`src/rtl/alu_exec_unit.sv`:
```
// rtl/alu_exec_unit.sv - execute-stage ALU: single-cycle logic/arith/compare, bit-serial shifts, optional iterative multiply (ALU_EXEC_MUL_EN)
module alu_exec_unit #(
  parameter  int XLEN = 32,
  localparam int SHW  = $clog2(XLEN)
) (
  input  logic            clk,
  input  logic            rst_n,
  input  logic            in_valid,
  output logic            in_ready,
  input  logic [3:0]      alu_ctrl,
  input  logic [XLEN-1:0] op_a,
  input  logic [XLEN-1:0] op_b,
  output logic            out_valid,
  input  logic            out_ready,
  output logic [XLEN-1:0] result,
  output logic            zero,
  output logic            illegal
);

  localparam int CW = SHW + 1;

  typedef enum logic [1:0] {S_IDLE, S_SHIFT, S_MUL, S_DONE} state_t;

  state_t          state_q, state_d;
  logic [3:0]      ctrl_q, ctrl_d;
  logic [XLEN-1:0] data_q, data_d;
  logic [CW-1:0]   cnt_q, cnt_d;
  logic [XLEN-1:0] result_q, result_d;
  logic            zero_q, zero_d;
  logic            illegal_q, illegal_d;
`ifdef ALU_EXEC_MUL_EN
  logic [XLEN-1:0] mplr_q, mplr_d;
  logic [XLEN-1:0] acc_q, acc_d;
  logic [XLEN-1:0] acc_next;
`endif

  logic [SHW-1:0]  shamt;
  logic            is_shift;
  logic            is_mul;
  logic [XLEN-1:0] alu_res;
  logic            alu_ill;
  logic [XLEN-1:0] shift_step;

  assign shamt    = op_b[SHW-1:0];
  assign is_shift = (alu_ctrl == 4'b0111) || (alu_ctrl == 4'b1000) || (alu_ctrl == 4'b1001);
`ifdef ALU_EXEC_MUL_EN
  assign is_mul   = (alu_ctrl == 4'b1010);
`else
  assign is_mul   = 1'b0;
`endif

  // Single-cycle result; shifts only reach here with a zero shift amount, so they pass op_a
  always_comb begin
    alu_res = '0;
    alu_ill = 1'b0;
    case (alu_ctrl)
      4'b0000: alu_res = op_a & op_b;
      4'b0001: alu_res = op_a | op_b;
      4'b0010: alu_res = op_a ^ op_b;
      4'b0011: alu_res = op_a + op_b;
      4'b0100: alu_res = op_a - op_b;
      4'b0101: alu_res = {{(XLEN-1){1'b0}}, ($signed(op_a) < $signed(op_b))};
      4'b0110: alu_res = {{(XLEN-1){1'b0}}, (op_a < op_b)};
      4'b0111, 4'b1000, 4'b1001: alu_res = op_a;
      default: alu_ill = 1'b1;
    endcase
  end

  // One-bit shift step for the serial shifter; SRA replicates the sign bit
  always_comb begin
    case (ctrl_q)
      4'b0111: shift_step = {data_q[XLEN-2:0], 1'b0};
      4'b1000: shift_step = {1'b0, data_q[XLEN-1:1]};
      default: shift_step = {data_q[XLEN-1], data_q[XLEN-1:1]};
    endcase
  end

  // State register
  always_ff @(posedge clk) begin
    if (!rst_n) state_q <= S_IDLE;
    else        state_q <= state_d;
  end

  // Next-state logic
  always_comb begin
    state_d = state_q;
    case (state_q)
      S_IDLE: begin
        if (in_valid) begin
          if (is_mul)                          state_d = S_MUL;
          else if (is_shift && (shamt != '0)) state_d = S_SHIFT;
          else                                 state_d = S_DONE;
        end
      end
      S_SHIFT: if (cnt_q == CW'(1)) state_d = S_DONE;
`ifdef ALU_EXEC_MUL_EN
      S_MUL:   if (cnt_q == CW'(1)) state_d = S_DONE;
`endif
      S_DONE:  if (out_ready) state_d = S_IDLE;
      default: state_d = S_IDLE;
    endcase
  end

  // Handshake outputs decoded from state
  always_comb begin
    in_ready  = (state_q == S_IDLE);
    out_valid = (state_q == S_DONE);
  end

  // Datapath next-state: latch on accept, iterate in SHIFT/MUL, publish result on completion
  always_comb begin
    ctrl_d    = ctrl_q;
    data_d    = data_q;
    cnt_d     = cnt_q;
    result_d  = result_q;
    zero_d    = zero_q;
    illegal_d = illegal_q;
`ifdef ALU_EXEC_MUL_EN
    mplr_d    = mplr_q;
    acc_d     = acc_q;
    acc_next  = mplr_q[0] ? (acc_q + data_q) : acc_q;
`endif
    case (state_q)
      S_IDLE: begin
        if (in_valid) begin
          ctrl_d = alu_ctrl;
          data_d = op_a;
          cnt_d  = CW'(shamt);
`ifdef ALU_EXEC_MUL_EN
          mplr_d = op_b;
          acc_d  = '0;
          if (is_mul) cnt_d = CW'(XLEN);
`endif
          if (!is_mul && !(is_shift && (shamt != '0))) begin
            result_d  = alu_res;
            zero_d    = (alu_res == '0);
            illegal_d = alu_ill;
          end
        end
      end
      S_SHIFT: begin
        data_d = shift_step;
        cnt_d  = cnt_q - CW'(1);
        if (cnt_q == CW'(1)) begin
          result_d  = shift_step;
          zero_d    = (shift_step == '0);
          illegal_d = 1'b0;
        end
      end
`ifdef ALU_EXEC_MUL_EN
      S_MUL: begin
        acc_d  = acc_next;
        data_d = {data_q[XLEN-2:0], 1'b0};
        mplr_d = {1'b0, mplr_q[XLEN-1:1]};
        cnt_d  = cnt_q - CW'(1);
        if (cnt_q == CW'(1)) begin
          result_d  = acc_next;
          zero_d    = (acc_next == '0);
          illegal_d = 1'b0;
        end
      end
`endif
      default: ;
    endcase
  end

  // Datapath registers; reset clears the visible result and abandons any in-flight op
  always_ff @(posedge clk) begin
    if (!rst_n) begin
      ctrl_q    <= '0;
      data_q    <= '0;
      cnt_q     <= '0;
      result_q  <= '0;
      zero_q    <= 1'b0;
      illegal_q <= 1'b0;
`ifdef ALU_EXEC_MUL_EN
      mplr_q    <= '0;
      acc_q     <= '0;
`endif
    end else begin
      ctrl_q    <= ctrl_d;
      data_q    <= data_d;
      cnt_q     <= cnt_d;
      result_q  <= result_d;
      zero_q    <= zero_d;
      illegal_q <= illegal_d;
`ifdef ALU_EXEC_MUL_EN
      mplr_q    <= mplr_d;
      acc_q     <= acc_d;
`endif
    end
  end

  assign result  = result_q;
  assign zero    = zero_q;
  assign illegal = illegal_q;

endmodule
```
`config.mk`:
```
export PLATFORM = asap7
export DESIGN_NAME = alu_exec_unit
export DESIGN_NICKNAME = d
export VERILOG_FILES = /design/src/rtl/alu_exec_unit.sv
export SDC_FILE = /design/constraint.sdc
export NUM_CORES = 1
export LEC_CHECK = 0
export ABC_AREA = 1
export CAP_MARGIN = 5
export CORE_MARGIN = 3
export CORE_UTILIZATION = 59
export CORNER = TC
export DETAILED_ROUTE_END_ITERATION = 7
export DONT_BUFFER_PORTS = 1
export PLACE_DENSITY = 0.76
export SETUP_SLACK_MARGIN = 20.0
export SLEW_MARGIN = 20
export SYNTH_ARGS = -nofsm -noshare
export SYNTH_HDL_FRONTEND = slang
export SYNTH_SLANG_ARGS = --single-unit
```
`constraint.sdc`:
```
# times in ps, capacitances in fF
create_clock -name clk -period 385 [get_ports clk]
set_input_delay 57.75 -clock clk [delete_from_list [all_inputs] [get_ports clk]]
set_output_delay 57.75 -clock clk [all_outputs]
set_load 3 [all_outputs]
```
# Word level (Yosys, flattened, before mapping)

Cells that the tools add are included.

Flip-flop bits (word level): 78
Bits of input ports: 72
Output and inout port bits: 36

Add/sub/neg operators: 3
$lt $le $gt $ge: 2
Eq/ne operators: 18
Multiplexer cells: 24
Bitwise operators: 3
Reductions and logical operators: 15

Operator list:

| cell                  | count |
|---|---|
| $pmux W32 S8          | 1 |
| $pmux W32 S2          | 3 |
| $mux W32              | 4 |
| $logic_not A32 Y1     | 2 |
| $lt A32 B32 Y1        | 2 |
| $add A32 B32 Y32      | 1 |
| $and A32 B32 Y32      | 1 |
| $or A32 B32 Y32       | 1 |
| $sub A32 B32 Y32      | 1 |
| $xor A32 B32 Y32      | 1 |
| $eq A4 B3 Y1 const B  | 5 |
| $eq A4 B4 Y1 const B  | 3 |
| $pmux W6 S2           | 1 |
| $reduce_or A10 Y1     | 1 |
| $eq A4 B2 Y1 const B  | 2 |
| $mux W2               | 4 |
| $mux W1               | 7 |
| $eq A6 B1 Y1 const B  | 1 |
| $mux W6               | 1 |
| $ne A2 B2 Y1 const B  | 3 |
| $pmux W2 S3           | 1 |
| $sub A6 B1 Y6 const B | 1 |
| $reduce_bool A5 Y1    | 1 |
| $eq A4 B1 Y1 const B  | 1 |
| other kinds (13)      | 16 |

# Longest topological paths before layout

Gate-level depths: netlist of the first run.

Depth in word-level cells: 7
Mapped depth: 20

# Worst setup path after synthesis of the first run

OpenSTA, ideal clock, no wires.

Path kind: input to register
Start point: in op_b[0]
End point: reg zero_q, in the netlist zero
Library setup time: 20.6 ps
Data arrival time: 393.5 ps
Data required time: 364.4 ps
Path slack: -29.1 ps
Stages on the path: 19
Path through: BUFx3 NAND2x1 INVx1 FAx1 INVx1 NAND2x2 AOI21x1 AOI21x1 OAI21x1 OR2x2 AOI21x1 NAND2x2 NOR2x1 NAND2x1 NOR2x1 NAND2x1 NOR2x1 NAND2x1 AOI21x1

Word-level cells in the longest chain between the ends: 6
Elaborated cells on any way between the ends: 16
Those cells by class: add/sub (2); order compare (2); eq/ne (1); mux (4); bitwise (3); reduce/logical (4)

Ends and longest elaborated chain:

| item                                     | line | text |
|---|---|---|
| start, declared                          | 12   | `input logic [XLEN-1:0] op_b,` |
| $sub A32 B32 Y32 (tied with other cells) | 61   | `4'b0100: alu_res = op_a - op_b;` |
| $pmux W32 S8                             | 56   | `case (alu_ctrl)` |
| $logic_not A32 Y1                        | 136  | `zero_d = (alu_res == '0);` |
| $mux W1                                  | 134  | `if (!is_mul && !(is_shift && (shamt != '0))) begin` |
| $mux W1                                  | 125  | `if (in_valid) begin` |
| $pmux W1 S2                              | 123  | `case (state_q)` |
| end signal, assigned                     | 185  | `zero_q <= zero_d;` |
| end, declared                            | 29   | `logic zero_q, zero_d;` |

Parallel ways exist; a longest one is shown, timed or not. The select of a mux whose other input is x is not followed.
A chain may end at the register's enable or synchronous reset.

# Worst setup path in the final report of the first run

Start point: reg state_q[1]
End point: reg result_q[31], in the netlist result[31]

Word-level cells in the longest chain between the ends: 3
Elaborated cells on any way between the ends: 8
Those cells by class: eq/ne (4); mux (1); reduce/logical (3)

Ends and longest elaborated chain:

| item                                                                | line | text |
|---|---|---|
| start, declared                                                     | 24   | `state_t state_q, state_d;` |
| start signal, assigned                                              | 81   | `else state_q <= state_d;` |
| $eq A2 B1 Y1 / $logic_not A2 Y1 (equally long branches)             | 123  |  |
| $ne A2 B2 Y1 (no line) / $reduce_bool A2 Y1 (equally long branches) | --   |  |
| $reduce_and A4 Y1 (no line)                                         | --   |  |
| end signal, assigned                                                | 184  | `result_q <= result_d;` |
| end, declared                                                       | 28   | `logic [XLEN-1:0] result_q, result_d;` |

Parallel ways exist; a longest one is shown, timed or not.

==> impl_metrics.yaml, run 1 <==
outcome:
  status: "finished clean"
worst_setup_path:
  cp-start-kind: "flop"
  path_delay_family: "simple AND/OR/NAND/NOR gates"
  cp.arrival_ps: 405
  path_max_fanout: 20
  crit_path_top_delay_cell: "DFFHQNx1"
  rrSetupSlack_ps: 34
  critPathCaptureType: "flop"
  reg2reg_depth: 10
  path_buf_inv: 3
  crit_required_ps: 440
  crit_chain: "INVx1 > NOR2x1 > INVx2 > AO21x1 > NAND2x1 > NOR2x2 > BUFx3 > NAND2x1 > AO21x1 > OA211x2"
  r2r_end: "result[31]"
  critical_path_class: "reg2reg"
  cpPeakStageDelay_ps: 75
  r2r-start: "state_q[1]"
yosys:
  synth_compound_area_share_pct: 37.5
  synth_fa_ha_area_share_pct: 0.296
  syn_area_per_cell_sq_um: 0.105
  synth_top_area_share_pct: 12.7
  synth_warnings: 1
  ys_types: 40
  synth_top_area_cell: "AOI21x1"
  synth-simple-area-share_pct: 33.5
  syn_inst: 1743
  post_synth_instance_area_sq_um: 183
  ys_ff_latch: 78
  synth_top_cells_by_area: "AOI21x1, DFFHQNx1, NAND2x1, NOR2x1, OAI21x1"
  synth_comb_area_leader: "compound AO/OA/AOI/OAI gates"
  synth-xor-area-share_pct: 5.81
  synth_nets: 1817
  yosysSeqAreaShare_pct: 12.5
layout:
  final_common_cell: "NAND2x1"
  fin_cells: 1907
  fillers: 1671
  layout_common_cells: "NAND2x1, INVx1, NOR2x1"
  area_growth_pct: 5.48
  utilization_pct: 63.5
  drive_gt1_share_pct: 21.4
  finalNetCount: 1848
  diodes: 0
  design_area_sq_um: 193
drt:
  wirelength_mm: 5.08
  drtAntennaViolNets: 0
  drt_iter0_drc: 349
  route.layer.m2.wl_mm: 1.68
  wire_per_inst_microns: 2.66
  first_pass_iters: 4
  dr_wl_m3_mm: 2.39
  drc: 0
  viasPerCell: 8.03
  m4_length_microns: 762
  vias: 15316
placement:
  gp_congestion: 0.634
  placed_cell_area_sq_um: 189
  dp.cells: 1886
  dp_hpwl_mm: 4.29
  place_ws_ps: -11.9
  portBuffers: 0
timing:
  fin_crit_sh_pct: 91.1
  drv_slew: 0
  holdWs_ps: 3.21
  rsz0062_at_grt: "false"
  final-hold-violation-count: 0
  timing.fmax_mhz: 2850
  tightestPinTransition_ps: 136
  fin_ws_ps: 34.2
  slew_headroom_pct: 57.6
  finClkSkew_ps: 4.78
  fin_crit_ps: 351
  setup_viol: 0
hold_path:
  hold_path_class: "in2reg"
  worstHoldEndpoint: "data_q[28]"
  min_from: "op_a[28]"
  worstHoldPathCells: 2
die:
  die_w_microns: 23.6
  pin_count: 108
  initial_core_util_pct: 60.2
  die_h_microns: 23.6
  dieArea_sq_um: 556
  fp-row-count: 64
  core-area_sq_um: 303
cts:
  clock-root-buffer: "BUFx4"
  clk_pin_slew_worst_paths_ps: 28
  hold_buffers: 5
  cts.sinks: 78
  htree_levels: 3
  postCtsSetupRepairBufs: 0
  clk_path_buf_depth: 2
  cts_resized: 0
  cts_made_buffers: 9
  clock_latency_ps: 66
  cts_tree: "done"
global_routing:
  grt_pass1_vias: 13614
  grt_overflow: 0
  grt_max_degree: 47
  groute.usage.overall_pct: 10.7
  grt_pass1_wl_mm: 7.54
power:
  power.density_mw_per_mm2: 10700
  ir_worst_vdd_v: 0.00475
  p_leak_nw: 150
run:
  max-cap-violations: 0
-- report_power, final --
group | internal [mW] | switching [mW]
logic | 0.513 | 0.768
clock network | 0.153 | 0.0934
registers | 0.446 | 0.0823
total | 1.11 | 0.944
-- metal layers --
metal	up-vias	global-route usage, %	part of all wire [%]
M1	5803	-	-
M3	1198	21.4	47
M7	-	0	0
M2	8165	23.8	33
M6	0	0	0
M4	148	2.96	15
M5	2	3.33	4.9
-- stage by stage --
stage | TNS [ps] | power (mW)
4_1_cts | 0 | 2.05
6_report | 0 | 2.06
3_3_place_gp | -1.74 | 1.80
5_1_grt | 0 | 2.12
3_5_place_dp | -21.7 | 1.81
2_1_floorplan | -18.3 | 1.64
-- cell families after synthesis --
| kind of cell | after synthesis |
|---|---|
| XOR/XNOR | 66 |
| adder cells (fa/ha/maj) | 3 |
| AND/OR/NAND/NOR | 667 |
| flip-flops | 78 |
| AO/OA/AOI/OAI | 588 |
| buffers and inverters | 341 |
-- cell usage after synthesis --
cell / n
FAx1: 2
BUFx4f: 7
XNOR2x2: 23
AND5x1: 1
NOR2x1: 229
BUFx3: 18
AND2x2: 55
AOI211x1: 15
NAND2x1: 256
AO221x1: 11
OA21x2: 45
AO21x1: 97
NAND2x2: 9
BUFx6f: 11
AND3x1: 39
NOR3x1: 6
NOR2x2: 10
AO22x1: 2
OAI21x1: 131
INVx3: 1
OR2x2: 9
OR5x1: 1
AND4x1: 7
INVx1: 245
AOI221x1: 17
XOR2x2: 42
MAJx2: 1
AOI22x1: 7
AO32x1: 8
OAI22x1: 15
DFFHQNx1: 78
NAND3x1: 14
OA211x2: 42
AOI21x1: 198
XOR2x1: 1
AND2x4: 1
BUFx2: 55
INVx2: 4
OR4x1: 4
OR3x1: 26
-- worst reg2reg max path: stages (launching register included) --
cell      delay, ps
DFFHQNx1         75
INVx1            25
NOR2x1           37
INVx2            18
AO21x1           30
NAND2x1          22
NOR2x2           21
BUFx3            39
NAND2x1          22
AO21x1           21
OA211x2          28
-- sequential cells by signal (all words and copies together) (netlist names) --
register / flops
illegal: 1
ctrl_q: 4
zero: 1
cnt_q: 6
state_q: 2
result: 32
data_q: 32
-- how the worst max path moves through the flow --
stage          startpoint    endpoint  cells past startpoint
5_1_grt        state_q[1]  result[31]                     10
3_5_place_dp      op_a[0]        zero                     18
6_report       state_q[1]  result[31]                     10
4_1_cts        state_q[1]  result[17]                      9
3_3_place_gp      op_a[0]        zero                     18
2_1_floorplan     op_b[0]        zero                     18
-- layout make-up --
class / count / area, sq um / area share [%]
clock buffer: 14 / 2.78 / 1.45
sequential: 78 / 22.7 / 11.8
multi-input combinational: 1324 / 141 / 73.3
tap: 128 / 3.73 / 1.94
timing repair buffer: 111 / 10.6 / 5.52
inverter: 250 / 11.1 / 5.78
clock inverter: 2 / 0.394 / 0.204
No activity file was read; power rests on OpenSTA's default activity.
==> inputs of run 2 (changes only) <==
CORE_MARGIN = not set   (was 3)
==> run 2 against run 1 <==
  * Via count is 0.22% lower
  * Non-clock buffer count decreased by 7
  * First-iteration DRC count fell by 14%
  * Clock skew down 0.58 ps
  * Clock-buffer cell count grew 1
  * Clock power shrank 11%
  * Register-to-register slack better by 6 ps
  * Final cell count decreased by 0.37%
  * Design area shrank 0.76%
  * Worst setup slack improved by 5.7 ps
  * Critical path type unchanged
  * Largest cell class unchanged
==> impl_metrics.yaml, run 2 (synthesis gave the netlist of run 1 again) <==
cts:
  cts_resized: 0
  cts_made_buffers: 9
  clock-root-buffer: "BUFx4"
  htree_levels: 3
  clk_path_buf_depth: 2
  clock_latency_ps: 66
  cts_tree: "done"
  cts.sinks: 78
  clk_pin_slew_worst_paths_ps: 25
  postCtsSetupRepairBufs: 0
power:
  p_sw_share_pct: 46.0
  p_seq_share_pct: 26.4
  power.density_mw_per_mm2: 10500
  p_leak_nw: 148
  p_switching_mw: 0.923
  ir_worst_vdd_v: 0.00550
  pwr-share-clk_pct: 10.9
  p_int_mw: 1.08
  comb_power_share_pct: 62.7
worst_setup_path:
  r2r-start: "state_q[1]"
  rrSetupSlack_ps: 40
  path_max_fanout: 6
  cp-start-kind: "flop"
  critical_path_class: "reg2reg"
  crit_end: "zero"
  crit_required_ps: 446
  r2r_end: "zero"
  critPathLaunch: "state_q[1]"
  reg2reg_depth: 13
  cp.arrival_ps: 406
  critPathCaptureType: "flop"
placement:
  portBuffers: 0
  dp_hpwl_mm: 4.00
  place_ws_ps: -13.7
  gp_congestion: 0.656
drt:
  viasPerCell: 8.04
  drc: 0
  route.layer.m2.wl_mm: 1.54
  vias: 15283
  drt_iter0_drc: 301
  drtAntennaViolNets: 0
  m4_length_microns: 693
  first_pass_iters: 6
  wirelength_mm: 4.77
  wire_per_inst_microns: 2.51
  dr_wl_m3_mm: 2.39
layout:
  area_growth_pct: 4.68
  final_common_cell: "NAND2x1"
  diodes: 0
  layout_common_cells: "NAND2x1, INVx1, NOR2x1"
  finalNetCount: 1841
  drive_gt1_share_pct: 21.1
timing:
  tightestPinTransition_ps: 104
  fin_ws_ps: 40.0
  finClkSkew_ps: 4.20
  setup_viol: 0
  drv_slew: 0
  slew_headroom_pct: 67.5
  fin_crit_ps: 345
  final-hold-violation-count: 0
  tns_ps: 0
  rsz0062_at_grt: "false"
  fin_crit_sh_pct: 89.6
  timing.fmax_mhz: 2900
global_routing:
  groute.usage.overall_pct: 14.9
  grt_pass1_wl_mm: 7.24
  grt_overflow: 0
  grt_pass1_vias: 13564
  grt_max_degree: 47
die:
  fp-row-count: 64
  die_h_microns: 19.6
  initial_core_util_pct: 60.2
  die_w_microns: 19.6
  pin_count: 108
  dieArea_sq_um: 384
  core-area_sq_um: 303
outcome:
  status: "finished clean"
hold_path:
  hold_path_class: "in2reg"
run:
  max-cap-violations: 0
-- run 2: layout make-up --
| type | instances | area (sq um) |
|---|---|---|
| timing repair buffer | 104 | 9.77 |
| tap | 128 | 3.73 |
| fill | 1714 | 112 |
| clock inverter | 1 | 0.102 |
| inverter | 250 | 11.1 |
| multi-input combinational | 1324 | 141 |
| sequential | 78 | 22.7 |
| clock buffer | 15 | 2.48 |
-- run 2: power by group through the flow --
stage	Sequential [mW]	Combinational [mW]	Clock [mW]
floorplan	0.529	1.11	0
global placement	0.540	1.24	0
detailed placement	0.540	1.25	0
CTS	0.529	1.25	0.218
global route	0.536	1.31	0.225
finish	0.529	1.26	0.219
-- run 2: worst min-delay path by stage --
stage                     from         end  slack [ps]  depth (start not counted)
global route          op_a[29]  data_q[29]           1                          2
global placement    result[27]  result[27]          59                          1
finish                op_a[22]  data_q[22]           3                          2
detailed placement  result[26]  result[26]          58                          1
CTS                   op_a[28]  data_q[28]         0.9                          2
floorplan           result[21]  result[21]          56                          1
-- run 2: critical path, stage by stage, from the launching register on --
cell,delay [ps]
DFFHQNx1,73
INVx1,23
NOR2x1,37
AOI221x1,30
NAND3x1,29
NOR2x1,20
NAND3x1,22
NOR2x1,14
NAND2x1,16
NOR2x1,16
NAND2x1,16
NOR2x1,14
NAND2x1,16
AOI21x1,10
-- run 2: metrics by stage --
| stage | utilization, % | hold WS (ps) | cells | total power [mW] | instance area [sq um] |
|---|---|---|---|---|---|
| global placement | 62.0 | 58.7 | 1878 | 1.78 | 188 |
| detailed placement | 62.0 | 58.3 | 1878 | 1.79 | 188 |
| finish | 63.0 | 3.25 | 1900 | 2.01 | 191 |
| global route | 63.0 | 1.42 | 1900 | 2.07 | 191 |
| floorplan | - | 56.5 | 1743 | 1.64 | 183 |
| CTS | 63.0 | 0.873 | 1899 | 2.00 | 191 |
-- run 2: repair_timing --
action,CTS,global route
setup endpoints to repair,0,0
hold buffers,5,1
hold endpoints to repair,10,1
-- run 2: layer usage --
layer / vias up / GRT usage [%]
M7: - / 0
M6: 0 / 0
M5: 2 / 2.81
M4: 125 / 3.52
M3: 1184 / 31.8
M2: 8183 / 33.5
M1: 5789 / -
==> inputs of run 3 (changes only) <==
CORE_ASPECT_RATIO = 1.4   (was not set)
PLACE_DENSITY = 0.8   (was 0.76)
clock period = 280 ps   (was 385 ps; I/O delays follow)
==> run 3 against run 2 <==
  * The run now ends with setup timing unresolved
  * First-iteration DRC count rose by 20%
  * Fmax up 5.9%
  * Worst setup slack lost 86 ps
  * Largest power group unchanged
  * Critical endpoint is now result[18]
  * Non-clock buffer count grew 301
  * Final cell count rose by 17%
  * Combinational power increased by 100%
  * Largest cell class unchanged
  * Flip-flop and latch count stayed put
==> impl_metrics.yaml, run 3 (synthesis gave the netlist of run 1 again) <==
outcome:
  status: "finished with violations"
  violations: "setup timing"
cts:
  clock-root-buffer: "BUFx4"
  clock_latency_ps: 69
  htree_levels: 3
  cts_made_buffers: 9
  clk_pin_slew_worst_paths_ps: 30
  clk_path_buf_depth: 2
  cts.sinks: 78
  cts_tree: "done"
drt:
  viasPerCell: 7.59
  route.layer.m2.wl_mm: 1.45
  vias: 16917
  dr.max_layer_used: "M7"
  wirelength_mm: 5.60
  dr_wl_m3_mm: 3.08
  wire_per_inst_microns: 2.51
  m4_length_microns: 731
  drc: 0
  first_pass_iters: 4
  drtAntennaViolNets: 0
  drt_iter0_drc: 362
placement:
  place_ws_ps: -99.8
  dp_hpwl_mm: 4.41
  gp_congestion: 0.680
  dp.cells: 2140
  portBuffers: 0
worst_setup_path:
  crit_required_ps: 349
  path_buf_inv: 3
  path_delay_family: "simple AND/OR/NAND/NOR gates"
  cpPeakStageDelay_ps: 64
  critPathMostFrequentCell: "AO21x1"
  critPathCaptureType: "flop"
  cp.arrival_ps: 395
  cp-start-kind: "flop"
  crit_path_top_delay_cell: "DFFHQNx1"
  critical_path_class: "reg2reg"
  crit_chain: "INVx2 > NOR2x2 > BUFx2 > AND3x1 > AO21x1 > BUFx3 > NOR2x1 > OR3x1 > AO21x1 > OA211x2"
  path_max_fanout: 11
timing:
  tightestPinTransition_ps: 152
  fin_ws_ps: -46.0
  slew_headroom_pct: 52.5
  fin_crit_ps: 326
  setup_viol: 39
  rsz0062_at_grt: "true"
  holdWs_ps: 2.45
  timing.fmax_mhz: 3070
  drv_slew: 0
  finClkSkew_ps: 5.43
  final-hold-violation-count: 0
  fin_crit_sh_pct: 116
layout:
  final_common_cell: "BUFx3"
  finalNetCount: 2145
  area_growth_pct: 24.7
  fin_cells: 2228
  utilization_pct: 75.0
  fillers: 1373
  layout_common_cells: "BUFx3, NAND2x1, INVx1"
  diodes: 0
  drive_gt1_share_pct: 35.7
power:
  power.density_mw_per_mm2: 15700
  ir_worst_vdd_v: 0.0115
  p_leak_nw: 201
  p_sw_share_pct: 43.4
  comb_power_share_pct: 70.8
  pwr-share-clk_pct: 8.7
  p_int_mw: 2.02
  p_switching_mw: 1.55
  p_seq_share_pct: 20.4
die:
  fp-row-count: 76
  die_h_microns: 22.8
  dieArea_sq_um: 385
  initial_core_util_pct: 60.1
  pin_count: 108
  core-area_sq_um: 304
  die_w_microns: 16.9
global_routing:
  grt_pass1_vias: 15473
  grt_max_degree: 51
  groute.usage.overall_pct: 16.7
  grt_overflow: 0
  grt_pass1_wl_mm: 8.10
hold_path:
  hold_path_class: "in2reg"
run:
  max-cap-violations: 0
run 3: worst register-to-register path, stage by stage (launching register included):
cell and delay [ps]:
DFFHQNx1 64, INVx2 16, NOR2x2 21, BUFx2 44, AND3x1 34, AO21x1 22
BUFx3 20, NOR2x1 10, OR3x1 32, AO21x1 26, OA211x2 38
run 3: path summary, 6_finish.rpt:
check,from,to,slack (ps),depth (start not counted)
worst max-delay path,ctrl_q[3],result[18],-46,10
worst min-delay path,op_a[22],data_q[22],2,3
worst min register to register,result[27],result[27],58,1
worst max register to register,ctrl_q[3],result[18],-46,10
run 3: metal layers:
layer	vias up	GRT usage [%]
M1	6397	-
M2	8848	31.8
M3	1420	38.7
M4	242	3.45
M5	8	5.72
M6	2	0
M7	-	0
run 3: area by class of cell:
| class | count | area [sq um] | share of cell area, % |
|---|---|---|---|
| clock buffers | 13 | 2.35 | 1.03 |
| flip-flops and latches | 78 | 22.7 | 9.99 |
| inverters | 250 | 11.7 | 5.12 |
| clock inverters | 3 | 0.292 | 0.128 |
| multi-input cells | 1325 | 144 | 63.5 |
| repair inverters | 2 | 0.204 | 0.0897 |
| well taps | 152 | 4.43 | 1.95 |
| repair buffers | 405 | 41.5 | 18.2 |
run 3: power by group through the flow:
stage / Clock, mW / Combinational [mW] / Sequential [mW]
global route: 0.319 / 2.58 / 0.738
detailed placement: 0 / 2.01 / 0.736
finish: 0.311 / 2.53 / 0.730
global placement: 0 / 1.99 / 0.735
CTS: 0.306 / 2.20 / 0.720
floorplan: 0 / 1.59 / 0.728
run 3: per-stage QoR:
step                      setup TNS (ps)  power [mW]  cell area [sq um]
after floorplan                    -1629        2.32                189
after global placement             -2090        2.73                213
after detailed placement           -2210        2.75                213
after CTS                           -311        3.22                221
after global routing                -853        3.64                228
final                               -742        3.57                228
run 3: what timing repair did:
action                                  in CTS  in global routing
gates resized for setup                     47                 77
gates cloned                                 6                  5
hold endpoints to repair                    55                 48
pin swaps                                   55                 64
setup buffers                               20                 22
hold buffers                                14                  5
endpoints found under the setup margin      54                 78
